===== config.mk =====
export PLATFORM = asap7
export DESIGN_NAME = matrix_tile_sequencer
export DESIGN_NICKNAME = d
export VERILOG_FILES = /design/src/rtl/matrix_tile_sequencer.sv
export SDC_FILE = /design/constraint.sdc
export NUM_CORES = 1
export LEC_CHECK = 0
export BUFFER_PORTS_ARGS = -buffer_cell BUFx2_ASAP7_75t_R
export CAP_MARGIN = 10
export CORE_MARGIN = 1
export CORE_UTILIZATION = 40
export CORNER = WC
export CTS_CLUSTER_SIZE = 10
export DETAILED_ROUTE_END_ITERATION = 8
export GPL_ROUTABILITY_DRIVEN = 0
export PLACE_DENSITY_LB_ADDON = 0.1
export RECOVER_POWER = 50
export SLEW_MARGIN = 20
export SYNTH_ARGS = -nofsm -noshare
export SYNTH_HDL_FRONTEND = slang
export SYNTH_SLANG_ARGS = --single-unit

===== constraint.sdc =====
# times in ps, capacitances in fF
create_clock -name clk -period 490 [get_ports clk]
set_input_delay 73.5 -clock clk [delete_from_list [all_inputs] [get_ports clk]]
set_output_delay 73.5 -clock clk [all_outputs]
set_load 0.5 [all_outputs]

===== src/rtl/matrix_tile_sequencer.sv =====
// Streams 2x2 operand tiles from the weight RAM into the ALU, waits out the ALU
// latency, then writes the four product words of each tile to the result buffer.
module matrix_tile_sequencer #(
  parameter int NUM_TILES   = 8,
  parameter int MEM_AW      = 6,
  parameter int RES_AW      = 5,
  parameter int ALU_LATENCY = 1,
  localparam int TILE_W     = (NUM_TILES > 1) ? $clog2(NUM_TILES) : 1
) (
  input  logic              clk,
  input  logic              rst_n,
  input  logic              start,
  output logic              busy,
  output logic              done,
  output logic              mem_rd_en,
  output logic [MEM_AW-1:0] mem_addr,
  input  logic [31:0]       mem_rdata,
  output logic [15:0]       ID_instr,
  output logic [31:0]       matrixA_11,
  output logic [31:0]       matrixA_12,
  output logic [31:0]       matrixA_21,
  output logic [31:0]       matrixA_22,
  output logic [31:0]       matrixB_11,
  output logic [31:0]       matrixB_12,
  output logic [31:0]       matrixB_21,
  output logic [31:0]       matrixB_22,
  input  logic [31:0]       matrixp00,
  input  logic [31:0]       matrixp01,
  input  logic [31:0]       matrixp10,
  input  logic [31:0]       matrixp11,
  output logic              res_wr_en,
  output logic [RES_AW-1:0] res_addr,
  output logic [31:0]       res_wdata,
  output logic [TILE_W-1:0] tile_idx,
  output logic [31:0]       total_cycles
);

  localparam int WAIT_W = (ALU_LATENCY > 1) ? $clog2(ALU_LATENCY) : 1;

  typedef enum logic [2:0] {
    S_IDLE,
    S_FETCH,
    S_ISSUE,
    S_WAIT,
    S_STORE,
    S_DONE
  } state_t;

  state_t            state;
  state_t            state_nx;
  logic [3:0]        k;
  logic [1:0]        j;
  logic [WAIT_W-1:0] wcnt;
  logic [31:0]       opnd [8];
  logic [31:0]       hold [4];
  logic              wait_last;
  logic              last_tile;

  assign wait_last = (wcnt == WAIT_W'(ALU_LATENCY - 1));
  assign last_tile = (tile_idx == TILE_W'(NUM_TILES - 1));

  assign matrixA_11 = opnd[0];
  assign matrixA_12 = opnd[1];
  assign matrixA_21 = opnd[2];
  assign matrixA_22 = opnd[3];
  assign matrixB_11 = opnd[4];
  assign matrixB_12 = opnd[5];
  assign matrixB_21 = opnd[6];
  assign matrixB_22 = opnd[7];

  always_ff @(posedge clk) begin
    if (!rst_n) begin
      state <= S_IDLE;
    end else begin
      state <= state_nx;
    end
  end

  // Strobes and addresses are decoded straight from the state so a reset lands
  // every control output at zero on the same edge that forces IDLE.
  always_comb begin
    state_nx  = state;
    busy      = 1'b0;
    done      = 1'b0;
    mem_rd_en = 1'b0;
    mem_addr  = '0;
    ID_instr  = 16'd0;
    res_wr_en = 1'b0;
    res_addr  = '0;
    res_wdata = '0;
    case (state)
      S_IDLE: begin
        if (start) state_nx = S_FETCH;
      end
      S_FETCH: begin
        busy = 1'b1;
        if (!k[3]) begin
          mem_rd_en = 1'b1;
          mem_addr  = MEM_AW'({tile_idx, k[2:0]});
        end else begin
          state_nx = S_ISSUE;
        end
      end
      S_ISSUE: begin
        busy     = 1'b1;
        ID_instr = 16'd1;
        state_nx = S_WAIT;
      end
      S_WAIT: begin
        busy = 1'b1;
        if (wait_last) state_nx = S_STORE;
      end
      S_STORE: begin
        busy      = 1'b1;
        res_wr_en = 1'b1;
        res_addr  = RES_AW'({tile_idx, j});
        res_wdata = hold[j];
        if (j == 2'd3) state_nx = last_tile ? S_DONE : S_FETCH;
      end
      S_DONE: begin
        done     = 1'b1;
        state_nx = S_IDLE;
      end
      default: state_nx = S_IDLE;
    endcase
  end

  always_ff @(posedge clk) begin
    if (!rst_n) begin
      k            <= '0;
      j            <= '0;
      wcnt         <= '0;
      tile_idx     <= '0;
      total_cycles <= '0;
      for (int i = 0; i < 8; i++) opnd[i] <= '0;
      for (int i = 0; i < 4; i++) hold[i] <= '0;
    end else begin
      if (state == S_IDLE && start) begin
        tile_idx     <= '0;
        total_cycles <= '0;
      end else if (busy) begin
        total_cycles <= total_cycles + 32'd1;
      end
      case (state)
        S_FETCH: begin
          // RAM data lags the read by one cycle, so count k lands word k-1;
          // at k=8 the index wraps to 7 for the final B_22 word.
          k <= k[3] ? 4'd0 : k + 4'd1;
          if (k != 4'd0) opnd[k[2:0] - 3'd1] <= mem_rdata;
        end
        S_WAIT: begin
          wcnt <= wait_last ? '0 : wcnt + WAIT_W'(1);
          if (wait_last) begin
            hold[0] <= matrixp00;
            hold[1] <= matrixp01;
            hold[2] <= matrixp10;
            hold[3] <= matrixp11;
          end
        end
        S_STORE: begin
          j <= j + 2'd1;
          if (j == 2'd3 && !last_tile) tile_idx <= tile_idx + TILE_W'(1);
        end
        default: ;
      endcase
    end
  end

endmodule

==> impl_metrics.tcl <==
set metrics [dict create \
    power_leakage_nw 5050 \
    p_total_mw 2.10 \
    timing.fmax_mhz 1850 \
    cts_max_level 2 \
    cap_violations 0 \
    ys_ff_latch 430 \
    grt_max_degree 121 \
    placed_area_um2 293 \
    yosysUniqueCellTypes 34 \
    stdcell_count 3061 \
    reg2reg_depth 8 \
    hold_viol_final 0 \
    grt_pass1_vias 19674 \
    relSlewSlack 0.342 \
    violations "negative setup slack" \
    ys_warn_count 1 \
    gr-usage-all-layers 0.119 \
    syn2layout_area_growth_pct 33.3 \
    setup_viol 61 \
    design_area_um2 339 \
    diodes 0 \
    swShare 0.248 \
    worst_pin_slew_ps 211 \
    nets 2982 \
    io_pins 517 \
    r2r_end "total_cycles[7]" \
    fin_skew_ps 16.6 \
    p_sw_mw 0.520 \
    dr.pass1.iters 4 \
    period_share 1.10 \
    syn_area_um2 255 \
    crit_path_top_delay_cell "DFFHQNx3" \
    power_density_mw_per_mm2 6180 \
    endpoint "res_wdata[31]" \
    drv_slew 0 \
    vias_per_cell 6.94 \
    period_needed_ps 540 \
    p_int_mw 1.57 \
    numCtsBuffers 48 \
    cts_root_buf "BUFx8" \
    hp-class "input port to flip-flop" \
    fill_cells 3227 \
    register_area_um2 125 \
    ys_seq_area_frac 0.493 \
    critical_path.cell_chain "BUFx12f > BUFx4f > OA211x2 > OA21x2 > BUFx3" \
    power_frac_seq 0.425 \
    outcome "finished with violations" \
    die_w_um 27.2 \
    start_kind "flip-flop" \
    dp_cells 2672 \
    clk_pin_slew_ps 17 \
    critical-path-top-delay-family "buffers and inverters" \
    die_area_um2 741 \
    drc 0 \
    ir_drop_uv 3590 \
    rrSetupSlack_ps -18 \
    syn_area_per_cell_um2 0.126 \
    syn-instance-count 2020 \
    wl_um 7650 \
    worstReg2RegStart "state[0]" \
    crit_type "flip-flop to primary output" \
    post-place-ws_ps 12.5 \
    cts_buffer_depth 3 \
    required_ps 417 \
    p_comb_frac 0.163 \
    grt_setup_unrepaired "yes" \
    crit_cells 5 \
    wl_per_cell_um 2.50 \
    end_kind "primary output" \
    worst_path_largest_cell_delay_ps 110 \
    grt_pass1_wl_um 11200 \
    hold-worst-slack_ps 9.57 \
    drive_above_1_share 0.401 \
    num_vias 21230 \
    utilization 0.537 \
    detail-route-antenna-nets 0 \
    rows 93 \
    start_util 0.403 \
    clock_latency_ps 145 \
    crit_buf_inv 3 \
    die_h_um 27.2 \
    core_um2 632 \
    clock_sinks 430 \
    grt-ovfl-total 0 \
    tns_ps -1653 \
    dp_hpwl_um 5120 \
    multi_input_area_um2 99.0 \
    crit_arrival_ps 466 \
    clock_power_share 0.411 \
    cts_tree "done" \
    io_buffers 501 \
    drtIter0Drc 650 \
    setup_ws_ps -49.7 \
    cp_max_fo 9 \
]
cells by family after synthesis:
kind of cell           after synthesis  share of synthesized area
AO/OA/AOI/OAI                      513                      0.211
buffers and inverters              592                      0.121
XOR/XNOR                            15                    0.00979
flip-flops                         430                      0.493
other                                1                   0.000172
AND/OR/NAND/NOR                    469                      0.165
per-layer routing:
| metal | wire, µm | GRT usage | vias up |
|---|---|---|---|
| M1 | - | - | 8154 |
| M2 | 2820 | 0.265 | 11265 |
| M3 | 3560 | 0.235 | 1446 |
| M4 | 964 | 0.0558 | 363 |
| M5 | 301 | 0.0295 | 2 |
| M6 | 0 | 0 | 0 |
| M7 | 0 | 0 | - |
worst register-to-register path, stage delays in order, from the launching register on:
cell and delay [ps]:
DFFHQNx1 97, NAND2x2 20, BUFx2 38, XNOR2x1 36, OR5x2 108, BUFx2 43, OR4x1 60, XNOR2x2 46
AND2x2 28
worst min-delay path by stage:
| stage | from | end | slack [ps] | depth (start not counted) |
|---|---|---|---|---|
| after floorplan | matrixp00[0] | hold[0][0] | 85 | 1 |
| after global placement | hold[3][1] | hold[3][1] | 98 | 2 |
| after detailed placement | hold[3][9] | hold[3][9] | 97 | 2 |
| after CTS | mem_rdata[10] | opnd[3][10] | 2 | 3 |
| after global routing | mem_rdata[10] | opnd[4][10] | 0.1 | 3 |
| final | mem_rdata[10] | opnd[3][10] | 10 | 3 |
power by group through the flow:
stage          clock network [mW]  registers (mW)  logic, mW
4_1_cts                     0.869           0.892      0.329
3_3_place_gp                    0           0.915      0.245
2_1_floorplan                   0           0.914      0.169
3_5_place_dp                    0           0.915      0.246
6_report                    0.862           0.892      0.343
5_1_grt                     0.899           0.892      0.360
what timing repair did:
action	in CTS	in global routing
endpoints found under the hold margin	392	0
cloned	3	4
setup buffers	18	9
setup endpoints to repair	45	202
pin swaps	11	19
resized for setup	104	34
hold buffers	292	0
layout by cell type (no fill, tap or decap), types with 11 or more instances in the layout:
cell / instances
AO21x1: 260
OA21x2: 39
OR4x1: 14
AO22x1: 129
AND2x2: 19
OA211x2: 70
DFFHQNx1: 429
INVx1: 426
BUFx16f: 48
BUFx3: 45
TIELOx1: 15
OR3x1: 22
OAI21x1: 11
NAND2x1: 74
AND3x1: 285
BUFx2: 802
BUFx6f: 22
final cells by class:
cell class                      count  area share
Clock inverter                      3     0.00438
Tap cell                          233      0.0200
Sequential cell                   430       0.370
Clock buffer                       56      0.0450
Tie cell                           15     0.00193
Multi-Input combinational cell    998       0.292
Timing Repair Buffer              894       0.211
Inverter                          432      0.0564
cells in the mapped netlist (all sizes together):
cell    number  area share
AND2        24      0.0082
AND5         1     0.00046
AOI21        2     0.00092
NAND2       76       0.026
TIELO        1     0.00017
DFFHQN     430        0.49
OA21        39       0.016
OR2         11      0.0040
AO22       129       0.066
AND3       289       0.099
OA211       70       0.032
AOI211       1     0.00069
OR4         22      0.0093
OAI21       11      0.0050
OR5          6      0.0028
INV        432       0.074
OR3         24      0.0083
XNOR2       15      0.0098
AND4         5      0.0020
AO21       260       0.089
BUF        160       0.047
NOR2         9      0.0031
NOR3         2      0.0013
OA33         1     0.00057
sequential cells by signal (all words and copies together), names as in the netlist, named ones only:
| signal | count |
|---|---|
| opnd | 256 |
| hold | 128 |
| total_cycles | 32 |
| k | 4 |
| state | 3 |
| tile_idx | 3 |
| j | 2 |
Note: power is estimated with default switching activity, not from simulation.
